$ cat src/rtl/core_pkg.sv
// Shared definitions for the LM/SM micro-sequencer: opcodes, instruction
// field positions and the sequencer state encoding.
package core_pkg;

  localparam logic [3:0] OP_LM = 4'b0110;
  localparam logic [3:0] OP_SM = 4'b0111;

  localparam int OP_MSB   = 15;
  localparam int OP_LSB   = 12;
  localparam int LIST_MSB = 7;
  localparam int LIST_LSB = 0;

  typedef enum logic {
    IDLE = 1'b0,
    RUN  = 1'b1
  } state_t;

  function automatic logic is_lm_sm(input logic [3:0] op);
    return (op == OP_LM) || (op == OP_SM);
  endfunction

endpackage

$ cat src/rtl/prio_enc8.sv
// Lowest-set-bit encoder: selects the next register of an LM/SM list.
// An empty list yields idx=0 with any=0.
module prio_enc8 (
  input  logic [7:0] in,
  output logic [2:0] idx,
  output logic       any
);

  always_comb begin
    // NOTE: every output gets a default first so no path through the loop leaves it unassigned (no latch).
    idx = 3'd0;
    any = |in;
    // Scan downward so the lowest set bit is the last, and winning, assignment.
    for (int i = 7; i >= 0; i--) begin
      if (in[i]) idx = 3'(i);
    end
  end

endmodule

$ cat src/rtl/lm_sm_sequencer.sv
// LM/SM micro-sequencer: expands one load/store-multiple instruction into one
// single-register transfer per cycle, lowest register first, address +1 each.
module lm_sm_sequencer
  import core_pkg::*;
#(
  parameter int ADDR_W = 16,
  parameter int NREG   = 8
) (
  input  logic              clk,
  input  logic              reset,
  input  logic [15:0]       ir_in,
  input  logic              ir_valid,
  input  logic [ADDR_W-1:0] base_addr,
  input  logic              hold,
  input  logic              flush,
  output logic              stall_fetch,
  output logic              uop_valid,
  output logic              uop_is_load,
  output logic [2:0]        uop_reg,
  output logic [ADDR_W-1:0] uop_addr,
  output logic [NREG-1:0]   rem_mask,
  output logic              done
);

  state_t            state;
  logic [NREG-1:0]   mask;
  logic [ADDR_W-1:0] addr;
  logic              is_load;

  logic [3:0]        opcode;
  logic [NREG-1:0]   list;
  logic [NREG-1:0]   mask_next;
  logic              accept;
  logic              run;
  logic [2:0]        low_idx;
  logic              low_any;

  // RA selector and IR[8] are consumed elsewhere; RA arrives as base_addr.
  logic              unused_ir;
  assign unused_ir = ^ir_in[OP_LSB-1:LIST_MSB+1];

  assign opcode    = ir_in[OP_MSB:OP_LSB];
  assign list      = ir_in[LIST_LSB +: NREG];
  assign run       = (state == RUN);
  assign accept    = (state == IDLE) && ir_valid && is_lm_sm(opcode) && !hold && !flush;
  assign mask_next = mask & (mask - NREG'(1));

  prio_enc8 u_prio_enc8 (
    .in  (mask),
    .idx (low_idx),
    .any (low_any)
  );

  // Fetch freezes in the accept cycle itself, before the sequencer leaves IDLE.
  assign stall_fetch = run || accept;
  assign uop_valid   = run && low_any;
  assign uop_is_load = run ? is_load : 1'b0;
  assign uop_reg     = run ? low_idx : 3'd0;
  assign uop_addr    = run ? addr : '0;
  assign rem_mask    = run ? mask : '0;

  // NOTE: sequential state is written only with non-blocking assignments so every register samples pre-edge values.
  always_ff @(posedge clk) begin
    if (reset) begin
      state   <= IDLE;
      mask    <= '0;
      addr    <= '0;
      is_load <= 1'b0;
      done    <= 1'b0;
    end else begin
      done <= 1'b0;
      if (flush) begin
        // An abandoned sequence never reports completion.
        state <= IDLE;
        mask  <= '0;
      end else begin
        case (state)
          IDLE: begin
            if (accept) begin
              mask    <= list;
              addr    <= base_addr;
              is_load <= (opcode == OP_LM);
              if (list != '0) state <= RUN;
              else            done  <= 1'b1;
            end
          end
          RUN: begin
            if (!hold) begin
              mask <= mask_next;
              addr <= addr + ADDR_W'(1);
              if (mask_next == '0) begin
                state <= IDLE;
                done  <= 1'b1;
              end
            end
          end
          default: state <= IDLE;
        endcase
      end
    end
  end

endmodule

$ cat config.mk
export PLATFORM = ihp-sg13g2
export DESIGN_NAME = lm_sm_sequencer
export DESIGN_NICKNAME = d
export VERILOG_FILES = /design/src/rtl/core_pkg.sv /design/src/rtl/prio_enc8.sv /design/src/rtl/lm_sm_sequencer.sv
export SDC_FILE = /design/constraint.sdc
export NUM_CORES = 1
export LEC_CHECK = 0
export ABC_AREA = 0
export BUFFER_PORTS_ARGS = -buffer_cell sg13g2_buf_4
export CAP_MARGIN = 20
export CORE_ASPECT_RATIO = 1.2
export CORE_UTILIZATION = 54
export DETAILED_ROUTE_END_ITERATION = 6
export GPL_TIMING_DRIVEN = 0
export PLACE_DENSITY = 0.82
export REMOVE_ABC_BUFFERS = 1
export SLEW_MARGIN = 25
export SYNTH_ARGS = -nofsm -noshare
export SYNTH_HDL_FRONTEND = slang
export SYNTH_HIERARCHICAL = 1
export SYNTH_SLANG_ARGS = --single-unit
$ cat constraint.sdc
create_clock -name clk -period 1.4 [get_ports clk]
set_input_delay 0.07 -clock clk [delete_from_list [all_inputs] [get_ports clk]]
set_output_delay 0.07 -clock clk [all_outputs]
set_load 0.02 [all_outputs]
=== Word-level counts from Yosys, hierarchy flattened ===
Index checks and enable logic that the tools add are counted.

* Flip-flop bits (word level): 27
* Input bits: 37
* Output and inout port bits: 31

* Add/sub/neg operators: 2
* Equality and inequality tests: 4
* Multiplexer cells: 28
* Bitwise gates (word level): 3
* Reduce and logical (&&, ||, !) cells: 16

{| class="wikitable"
|+ Operators by type and width
! kind !! number
|-
| $mux W16 || 3
|-
| $pmux W16 S2 || 1
|-
| $mux W3 || 9
|-
| $mux W8 || 3
|-
| $add A16 B1 Y16 const B || 1
|-
| $pmux W8 S2 || 1
|-
| $mux W1 || 9
|-
| $and A8 B8 Y8 || 1
|-
| $eq A4 B3 Y1 const B || 2
|-
| $logic_not A8 Y1 || 1
|-
| $reduce_bool A8 Y1 || 1
|-
| $reduce_or A8 Y1 || 1
|-
| $sub A8 B1 Y8 const B || 1
|-
| $reduce_and A3 Y1 || 2
|-
| $logic_and A1 B1 Y1 || 5
|-
| $ne A2 B2 Y1 const B || 2
|-
| $pmux W1 S2 || 2
|-
| $logic_not A1 Y1 || 2
|-
| $logic_or A1 B1 Y1 || 2
|-
| $not A1 Y1 || 2
|-
| $reduce_and A2 Y1 || 1
|-
| $reduce_or A2 Y1 || 1
|}

=== Longest topological paths before layout ===
Gate-level depths: netlist of run 1.

* Depth in word-level cells: 9
* Mapped depth: 8

=== Hierarchy ===
Netlist of run 1, hierarchy kept.

{| class="wikitable"
|+ By module, submodules not included
! module !! times used !! cells each !! area each (sq um)
|-
| lm_sm_sequencer || 1 || 270 || 3590.2
|-
| prio_enc8 || 1 || 16 || 154.2
|}

=== Worst setup path before layout of run 1 ===
Ideal clock, no wire load.

* Kind: register -> register
* Start point: reg addr[1]
* End point: reg addr[15]
* Arrival: 930 ps
* Setup slack: 341 ps
* Stages on the path, launching flop included: 6
* Clock period less this slack: 1059 ps
* Path through: dfrbpq_1 -> nand4_1 -> or2_1 -> or4_1 -> a21o_1 -> o21ai_1

* Cells in the longest elaborated chain, start to end: 3

{| class="wikitable"
|+ Ends and longest elaborated chain
! element !! RTL line !! text
|-
| from (decl) || lm_sm_sequencer.sv:27 || <nowiki>logic [ADDR_W-1:0] addr;</nowiki>
|-
| from (signal assigned) || lm_sm_sequencer.sv:81 || <nowiki>addr <= base_addr;</nowiki>
|-
| from (signal assigned) || lm_sm_sequencer.sv:90 || <nowiki>addr <= addr + ADDR_W'(1);</nowiki>
|-
| $add A16 B1 Y16 || lm_sm_sequencer.sv:90 ||
|-
| $mux W16 || lm_sm_sequencer.sv:88 || <nowiki>if (!hold) begin</nowiki>
|-
| $pmux W16 S2 || lm_sm_sequencer.sv:77 || <nowiki>case (state)</nowiki>
|}

No other way between the ends. The select of a mux whose other input is x is not followed.
A chain may end at the register's enable or synchronous reset.

=== Worst setup path in the final report of run 1 ===
* Start point: in hold
* End point: out stall_fetch

* Cells in the longest elaborated chain, start to end: 4

{| class="wikitable"
|+ Ends and longest elaborated chain
! element !! RTL line !! text
|-
| from (decl) || lm_sm_sequencer.sv:14 || <nowiki>input logic hold,</nowiki>
|-
| $logic_not A1 Y1 || - ||
|-
| $logic_and A1 B1 Y1 (2 in a row) || lm_sm_sequencer.sv:45 || <nowiki>assign accept = (state == IDLE) && ir_valid && is_lm_sm(opcode) && !hold && !flush;</nowiki>
|-
| $logic_or A1 B1 Y1 || lm_sm_sequencer.sv:55 || <nowiki>assign stall_fetch = run || accept;</nowiki>
|-
| to (decl) || lm_sm_sequencer.sv:16 || <nowiki>output logic stall_fetch,</nowiki>
|}

No other way between the ends.

==> impl_metrics.py, run 1 <==
metrics = {
    "run_status": {
        "status": "finished clean",
    },
    "die": {
        "die_x_um": 111,
        "rows": 23,
        "core_mm2": 0.00655,
        "nWellTaps": 0,
        "io_pins": 68,
        "die_area_mm2": 0.0140,
        "die_h_um": 126,
        "initial_utilization": 0.572,
    },
    "timing": {
        "drv_fanout": 0,
        "min_period_ps": 1290,
        "timing.final.crit_share": 0.920,
        "worst_slack_ps": 111,
        "hold_viol": 0,
        "maxSlewViolCount": 0,
        "finClkSkew_ps": 3.42,
        "setup_viol": 0,
        "setup_tns_ps": 0,
        "tightest_slew_ps": 293,
        "rsz0062_at_grt": "false",
        "fmax_ghz": 0.776,
        "relSlewSlack": 0.883,
    },
    "worst_setup_path": {
        "end_kind": "output port",
        "criticalPathCategory": "in -> out",
        "cp_num_buf_inv": 5,
        "r2r-end": "addr[0]",
        "crit_chain": "buf_4 -> buf_1 -> or2_1 -> nor4_2 -> buf_2 -> buf_1 -> or2_1 -> buf_4",
        "critPathCapture": "stall_fetch",
        "r2r_slack_ps": 130,
        "cp-start-kind": "primary input",
        "worstPathRequired_ps": 1330,
        "crit_fanout": 8,
        "worstPathArrival_ps": 1220,
        "cp_slowest_cell": "or2_1",
        "cp_top_family": "buffers and inverters",
        "r2r_cells": 8,
        "crit_start": "hold",
        "crit_path_max_incr_delay_ps": 230,
        "r2r-start": "run",
        "worst-path-stages": 8,
    },
    "detailed_routing": {
        "drc_errors": 0,
        "wl_um": 9050,
        "vias": 2306,
        "avgViaCountPerCell": 5.90,
        "ant_nets": 0,
        "wl_per_cell_um": 23.1,
        "drtIter0Drc": 167,
        "drt_first_pass_iters": 4,
    },
    "logic_synthesis": {
        "synth_cell_type_count": 30,
        "synthTopCellsByArea": "dfrbpq_1, o21ai_1, a21oi_1",
        "synth.ff_latch_count": 27,
        "synth.top_cell.area_share": 0.353,
        "synth_area_mm2": 0.00374,
        "yosysSeqAreaShare": 0.353,
        "yosys_warnings": 4,
        "avgSynthCellArea_um2": 13.1,
        "synthCells": 286,
        "netlist.top_cell.by_area": "dfrbpq_1",
    },
    "clock_network": {
        "cts_tree": "done",
        "clk_pin_slew_worst_paths_ps": 50,
        "holdBufCountCts": 0,
        "h-tree-depth": 2,
        "numCtsBuffers": 5,
        "cts_root_buf": "buf_4",
        "insertion_delay_ps": 200,
        "cts.sinks": 27,
        "clk_path_buf_depth": 2,
    },
    "hold_path": {
        "hold_depth": 3,
        "worstHoldPathType": "in -> reg",
        "worstHoldStart": "ir_in[2]",
    },
    "power_and_ir_drop": {
        "leakage_nw": 127,
        "power.internal_mw": 1.24,
        "power.switching_mw": 0.230,
        "vdd_ir_drop_max_mv": 3.44,
        "seqPwrFrac": 0.713,
        "pwr-share-comb": 0.078,
        "finalPower_mw": 1.47,
        "p_sw_frac": 0.157,
        "clockPowerShare": 0.209,
        "powerDensity_mw_per_mm2": 297,
    },
    "cells_and_area": {
        "layout-drive-gt1-share": 0.205,
        "final_nets": 429,
        "fillers": 331,
        "multi_input_area_mm2": 0.00217,
        "syn2layout_area_growth_pct": 32.2,
        "layoutNonFillerInstCount": 391,
        "stdcell_area_mm2": 0.00495,
        "seq_area_mm2": 0.00132,
        "diodes": 0,
    },
    "grt": {
        "antenna_found_initial": 0,
        "track_usage": 0.0916,
        "grt_max_degree": 9,
        "grt_pass1_wl_um": 14400,
        "grt_overflow": 0,
        "grt_pass1_vias": 2254,
    },
    "placement": {
        "dp_cells": 383,
        "place_ws_ps": -128,
        "placed_cell_area_mm2": 0.00482,
        "gp_congestion": 0.497,
        "port-buffer-count": 63,
        "dp_hpwl_um": 7330,
    },
    "job": {
        "max_cap_viol_count": 0,
    },
}
## sequential cells by signal, summed over array words and instances (netlist names)
| register | flops |
|---|---|
| run | 1 |
| addr | 16 |
| is_load | 1 |
| mask | 8 |
| done | 1 |
## cells in the mapped netlist (all sizes together)
master	n
a21oi	28
a22oi	13
nand3	11
nor2	25
nand2b	9
buf	16
mux2	2
inv	12
nand2	23
nand4	4
dfrbpq	27
tiehi	1
and2	27
a21o	4
and4	2
a221oi	1
nand3b	1
or4	2
nor4	10
or2	9
o21ai	37
nor3	13
nor2b	9
## final cells by class
cell class | instances | share of cell area
Multi-Input combinational cell | 230 | 0.438
Tie cell | 27 | 0.0396
Clock buffer | 5 | 0.0147
Timing Repair Buffer | 89 | 0.227
Inverter | 12 | 0.0132
Sequential cell | 27 | 0.267
Clock inverter | 1 | 0.00110
## power groups by stage
stage	clock network, mW	registers, mW	logic (mW)
floorplan	0	1.06	0.0365
global placement	0	1.06	0.103
detailed placement	0	1.06	0.111
CTS	0.309	1.05	0.111
global route	0.339	1.05	0.124
finish	0.307	1.05	0.114
## tightest hold or removal path, delay by kind of cell
family,cells,cell delay (ps)
compound gates,1,50
buf+inv,1,60
simple gates,1,30
## how the worst min path moves through the flow
stage	end	slack, ps
after floorplan	addr[1]	120
after global placement	mask[6]	250
after detailed placement	mask[2]	250
after CTS	mask[2]	40
after global routing	mask[6]	30
final	mask[2]	40
## metal layers
metal   GRT usage  vias to the layer above  wire length (um)
Metal4    0.00172                        0               513
Metal3      0.127                       86              3740
Metal1          -                     1206                 -
Metal5          0                        -                 0
Metal2      0.255                     1014              4800
## metrics by stage
step	util	hold WS, ps
finish	0.756	41.6
global route	0.756	25.0
CTS	0.748	36.4
detailed placement	0.735	249
global placement	0.709	247
floorplan	-	123
## cell families after synthesis
family,share of synthesized area
simple gates,0.350
mux,0.00969
flops,0.353
compound gates,0.213
buf+inv,0.0722
other cells,0.00194
## placed cells by master (no fill, tap or decap)
| master | instances |
|---|---|
| nand3b_1 | 1 |
| o21ai_1 | 37 |
| or2_1 | 9 |
| a21o_1 | 4 |
| nor2b_1 | 8 |
| nand2_1 | 23 |
| a22oi_1 | 13 |
| tiehi | 27 |
| nor3_1 | 13 |
| nand3_1 | 11 |
| buf_4 | 70 |
| nor2_2 | 2 |
| inv_1 | 13 |
| or4_1 | 2 |
| and4_1 | 2 |
| dfrbpq_1 | 27 |
| nor2b_2 | 1 |
| mux2_1 | 2 |
| a21oi_1 | 28 |
| nand2b_1 | 9 |
| nand4_1 | 4 |
| nor4_1 | 6 |
| and2_1 | 27 |
| a221oi_1 | 1 |
| nor4_2 | 4 |
| buf_1 | 21 |
| buf_2 | 3 |
| nor2_1 | 23 |
## timing repair
action | in CTS | in global routing
resized for setup | 3 | 6
setup endpoints to repair | 12 | 12
hold endpoints to repair | 0 | 0
pin swaps | 1 | 2
cloned | 0 | 0
setup buffers | 0 | 2
Note: power is estimated with default switching activity, not from simulation.
==> run 2: changes to the inputs <==
==> constraint.sdc (replaced) <==
create_clock -name clk -period 1.4 [get_ports clk]
set_input_delay 0.14 -clock clk [delete_from_list [all_inputs] [get_ports clk]]
set_output_delay 0.14 -clock clk [all_outputs]
set_load 0.02 [all_outputs]
==> run 2 against run 1 <==
Net effect:
- register-to-register slack hardly changed
- clock-buffer cell count stayed put
- critical path depth is the same
- cell count is the same
- clock skew fell by 0.88 ps
- worst hold slack improved by 72 ps
- sequential cell count unchanged
- routed wire length barely moved
- core utilization increased by 0.083 points
- largest power group unchanged
==> impl_metrics.py, run 2 (synthesis gave the netlist of run 1 again) <==
metrics = {
    "die": {
        "initial_utilization": 0.572,
        "die_area_mm2": 0.0140,
        "nWellTaps": 0,
        "rows": 23,
        "die_h_um": 126,
        "core_mm2": 0.00655,
        "die_x_um": 111,
        "io_pins": 68,
    },
    "worst_setup_path": {
        "crit_fanout": 8,
        "cp_slowest_cell": "or2_2",
        "end_kind": "output port",
        "worstPathRequired_ps": 1260,
        "criticalPathCategory": "in -> out",
        "worstPathArrival_ps": 1180,
        "cp_common_cell": "buf_4",
        "crit_path_max_incr_delay_ps": 170,
        "cp-start-kind": "primary input",
        "crit_chain": "buf_4 -> buf_1 -> or2_2 -> nor4_2 -> buf_4 -> buf_1 -> or2_1 -> buf_4",
        "r2r_cells": 8,
    },
    "detailed_routing": {
        "wl_metal2_um": 4810,
        "avgViaCountPerCell": 5.88,
        "vias": 2301,
        "drt_first_pass_iters": 4,
        "wl_per_cell_um": 23.2,
        "wl_um": 9060,
        "wl_metal4_um": 523,
        "wl_metal3_um": 3720,
        "drtIter0Drc": 163,
        "ant_nets": 0,
        "drc_errors": 0,
    },
    "hold_path": {
        "worstHoldPathType": "in -> reg",
        "hold_depth": 3,
    },
    "clock_network": {
        "cts_tree": "done",
        "cts.sinks": 27,
        "h-tree-depth": 2,
        "holdBufCountCts": 0,
        "numCtsBuffers": 5,
        "insertion_delay_ps": 200,
        "cts_root_buf": "buf_4",
        "clk_pin_slew_worst_paths_ps": 50,
        "clk_path_buf_depth": 2,
    },
    "placement": {
        "placed_cell_area_mm2": 0.00482,
        "gp_congestion": 0.497,
        "dp_hpwl_um": 7330,
        "port-buffer-count": 63,
        "dp_cells": 383,
    },
    "timing": {
        "drv_fanout": 0,
        "min_period_ps": 1320,
        "tightest_slew_ps": 312,
        "rsz0062_at_grt": "false",
        "relSlewSlack": 0.876,
        "setup_viol": 0,
        "setup_tns_ps": 0,
        "timing.final.crit_share": 0.945,
        "finClkSkew_ps": 2.53,
        "fmax_ghz": 0.756,
        "hold_viol": 0,
        "maxSlewViolCount": 0,
    },
    "power_and_ir_drop": {
        "vdd_ir_drop_max_mv": 3.46,
        "powerDensity_mw_per_mm2": 296,
        "pwr-share-comb": 0.079,
        "power.switching_mw": 0.228,
        "p_sw_frac": 0.155,
        "seqPwrFrac": 0.714,
        "clockPowerShare": 0.207,
        "leakage_nw": 127,
        "power.internal_mw": 1.24,
    },
    "cells_and_area": {
        "diodes": 0,
        "stdcell_area_mm2": 0.00496,
        "syn2layout_area_growth_pct": 32.4,
        "layout-drive-gt1-share": 0.205,
        "final_cell_mix": "buf_4, o21ai_1, a21oi_1",
        "final_nets": 429,
        "final_common_cell": "buf_4",
        "layoutNonFillerInstCount": 391,
        "fillers": 331,
        "top_register": "addr",
        "seq_area_mm2": 0.00132,
        "reg_top3": "addr (16), mask (8)",
        "multi_input_area_mm2": 0.00217,
        "largest_reg_flops": 16,
    },
    "grt": {
        "grt_max_degree": 9,
        "grt_pass1_wl_um": 14400,
        "track_usage": 0.0917,
        "grt_pass1_vias": 2259,
        "grt_overflow": 0,
        "antenna_found_initial": 0,
    },
    "run_status": {
        "status": "finished clean",
    },
    "job": {
        "max_cap_viol_count": 0,
    },
}
-- run 2: changes by cell type in the layout (fill, tap and decap cells not counted) --
cell   before  now
buf_1      21   22
buf_2       3    1
buf_4      70   71
or2_1       9    8
or2_2       0    1
-- run 2: final cells by class --
class,instances,share of cell area
flip-flops and latches,27,0.267
inverters,12,0.0132
tie cells,27,0.0395
repair buffers,89,0.227
multi-input cells,230,0.437
clock buffers,5,0.0146
clock inverters,1,0.00110
-- run 2: worst max-delay path: cells and delay by family --
| family | cells | cell delay, ps |
|---|---|---|
| buffers and inverters | 5 | 600 |
| and+or+nand+nor | 3 | 430 |
-- run 2: repair_timing --
item / CTS / global route
cloned: 0 / 0
endpoints found under the setup margin: 12 / 11
resized for setup: 3 / 7
pin swaps: 1 / 2
setup buffers: 1 / 1
-- run 2: path summary, 6_finish.rpt --
check	from	endpoint	slack, ps
max	hold	stall_fetch	80
min	ir_in[2]	mask[2]	110
max reg2reg	run	addr[0]	140
min reg2reg	is_load	is_load	340
-- run 2: metrics by stage --
stage | util | worst slack (ps) | power [mW] | hold WS (ps)
floorplan | - | -146 | 1.10 | 193
global placement | 0.709 | -790 | 1.17 | 317
detailed placement | 0.735 | -198 | 1.17 | 319
CTS | 0.749 | 13.3 | 1.47 | 106
global route | 0.757 | 1.13 | 1.51 | 95.0
finish | 0.757 | 77.5 | 1.47 | 113
-- run 2: routing by layer --
metal,global-route usage,share of wire
Metal2,0.256,0.53
Metal3,0.127,0.41
Metal4,0.00172,0.058
Metal5,0,0
-- run 2: power groups by stage --
stage	Sequential [mW]	Combinational [mW]	Clock (mW)
after floorplan	1.06	0.0365	0
after global placement	1.06	0.103	0
after detailed placement	1.06	0.111	0
after CTS	1.05	0.111	0.309
after global routing	1.05	0.125	0.339
final	1.05	0.116	0.304
==> run 3: changes to the inputs <==
--- a/config.mk
+++ b/config.mk
@@ -13,6 +13,7 @@
 export DETAILED_ROUTE_END_ITERATION = 6
 export GPL_TIMING_DRIVEN = 0
 export PLACE_DENSITY = 0.82
+export RECOVER_POWER = 100
 export REMOVE_ABC_BUFFERS = 1
 export SLEW_MARGIN = 25
 export SYNTH_ARGS = -nofsm -noshare
==> run 3 against run 2 <==
Net effect:
- worst setup slack improved by 0.85 ps
- sequential share of layout area increased by 1.2 points
- clock skew about the same
- global-route usage unchanged
- cell area decreased by 4.2%
- first-iteration DRC count increased by 8.6%
- routed wire length increased by 0.47%
- combinational power about the same
- critical endpoint unchanged
==> impl_metrics.py, run 3 (synthesis gave the netlist of run 1 again) <==
metrics = {
    "cells_and_area": {
        "reg_top3": "addr (16), mask (8)",
        "final_common_cell": "buf_1",
        "fillers": 347,
        "diodes": 0,
        "top_register": "addr",
        "layout-drive-gt1-share": 0.130,
        "layoutNonFillerInstCount": 391,
        "stdcell_area_mm2": 0.00475,
        "largest_reg_flops": 16,
        "syn2layout_area_growth_pct": 26.8,
        "final_nets": 429,
        "final_cell_mix": "buf_1, buf_4, o21ai_1",
    },
    "timing": {
        "fmax_ghz": 0.757,
        "tightest_slew_ps": 293,
        "hold_viol": 0,
        "timing.final.crit_share": 0.944,
        "setup_viol": 0,
        "min_period_ps": 1320,
        "maxSlewViolCount": 0,
        "drv_fanout": 0,
        "finClkSkew_ps": 2.42,
        "rsz0062_at_grt": "false",
        "relSlewSlack": 0.883,
    },
    "run_status": {
        "status": "finished clean",
    },
    "placement": {
        "placed_cell_area_mm2": 0.00482,
        "port-buffer-count": 63,
        "gp_congestion": 0.497,
        "dp_cells": 383,
        "dp_hpwl_um": 7330,
    },
    "grt": {
        "track_usage": 0.0917,
        "antenna_found_initial": 0,
        "grt_pass1_vias": 2259,
        "grt_overflow": 0,
        "grt_max_degree": 9,
        "grt_pass1_wl_um": 14400,
    },
    "worst_setup_path": {
        "worstPathRequired_ps": 1260,
        "cp_common_cell": "buf_4",
        "crit_fanout": 8,
        "crit_path_max_incr_delay_ps": 170,
        "end_kind": "output port",
        "cp_top_family": "buffers and inverters",
        "cp_slowest_cell": "or2_2",
        "cp-start-kind": "primary input",
        "cp_num_buf_inv": 5,
        "worstPathArrival_ps": 1180,
        "crit_chain": "buf_4 -> buf_1 -> or2_2 -> nor4_2 -> buf_4 -> buf_1 -> or2_1 -> buf_4",
        "criticalPathCategory": "in -> out",
    },
    "die": {
        "die_h_um": 126,
        "core_mm2": 0.00655,
        "die_area_mm2": 0.0140,
        "initial_utilization": 0.572,
        "io_pins": 68,
        "die_x_um": 111,
        "nWellTaps": 0,
        "rows": 23,
    },
    "clock_network": {
        "holdBufCountCts": 0,
        "clk_path_buf_depth": 2,
        "cts.sinks": 27,
        "cts_tree": "done",
        "clk_pin_slew_worst_paths_ps": 50,
        "insertion_delay_ps": 200,
        "numCtsBuffers": 5,
        "cts_root_buf": "buf_4",
        "h-tree-depth": 2,
    },
    "detailed_routing": {
        "avgViaCountPerCell": 5.89,
        "wl_per_cell_um": 23.3,
        "drc_errors": 0,
        "drtIter0Drc": 177,
        "drt_first_pass_iters": 4,
        "vias": 2303,
        "wl_um": 9100,
        "ant_nets": 0,
    },
    "hold_path": {
        "worstHoldPathType": "in -> reg",
    },
    "power_and_ir_drop": {
        "leakage_nw": 133,
        "powerDensity_mw_per_mm2": 309,
        "vdd_ir_drop_max_mv": 3.32,
    },
    "job": {
        "max_cap_viol_count": 0,
    },
}
## run 3: cell count changes in the layout (fill, tap and decap cells not counted)
| cell | change |
|---|---|
| buf_4 | -28 |
| nor2b_2 | -1 |
| buf_1 | +28 |
| nor2b_1 | +1 |
## run 3: cell type report
cell class / instances / area (um2) / area share
tie cells: 27 / 196 / 0.0413
multi-input cells: 230 / 2160 / 0.456
inverters: 12 / 65.3 / 0.0138
clock buffers: 5 / 72.6 / 0.0153
flip-flops and latches: 27 / 1320 / 0.278
clock inverters: 1 / 5.44 / 0.00115
repair buffers: 89 / 924 / 0.194
## run 3: path summary, 6_finish.rpt
kind	from	endpoint	slack, ps	depth (start not counted)
worst max-delay path	hold	stall_fetch	80	8
worst min-delay path	ir_in[2]	mask[2]	110	3
worst max register to register	run	addr[0]	140	8
worst min register to register	is_load	is_load	340	2
## run 3: metal layers
layer	wire (um)	vias up	GRT usage
Metal1	-	1205	-
Metal2	4810	1014	0.256
Metal3	3730	84	0.127
Metal4	567	0	0.00172
Metal5	0	-	0
## run 3: tightest hold or removal path: stages
cell and delay (ps):
buf_4 60, nand2_1 30, a21oi_1 50
## run 3: power by group
part | switching, mW | total, mW | internal (mW)
logic | 0.0551 | 0.115 | 0.0602
clock network | 0.171 | 0.306 | 0.135
registers | 0.00364 | 1.05 | 1.04
total | 0.230 | 1.47 | 1.24
## run 3: stage by stage
stage / total power, mW / worst slack, ps / hold WS (ps) / TNS [ps] / util
after CTS: 1.47 / 13.3 / 106 / 0 / 0.749
final: 1.47 / 78.3 / 111 / 0 / 0.725
after floorplan: 1.10 / -146 / 193 / -2000 / -
after global routing: 1.51 / 1.13 / 95.0 / 0 / 0.725
after detailed placement: 1.17 / -198 / 319 / -2050 / 0.735
after global placement: 1.17 / -790 / 317 / -18800 / 0.709
## run 3: what timing repair did
| item | CTS | global route |
|---|---|---|
| gates resized for setup | 3 | 7 |
| cloned | 0 | 0 |
| setup endpoints to repair | 12 | 11 |
| setup buffers | 1 | 1 |
| pin swaps | 1 | 2 |
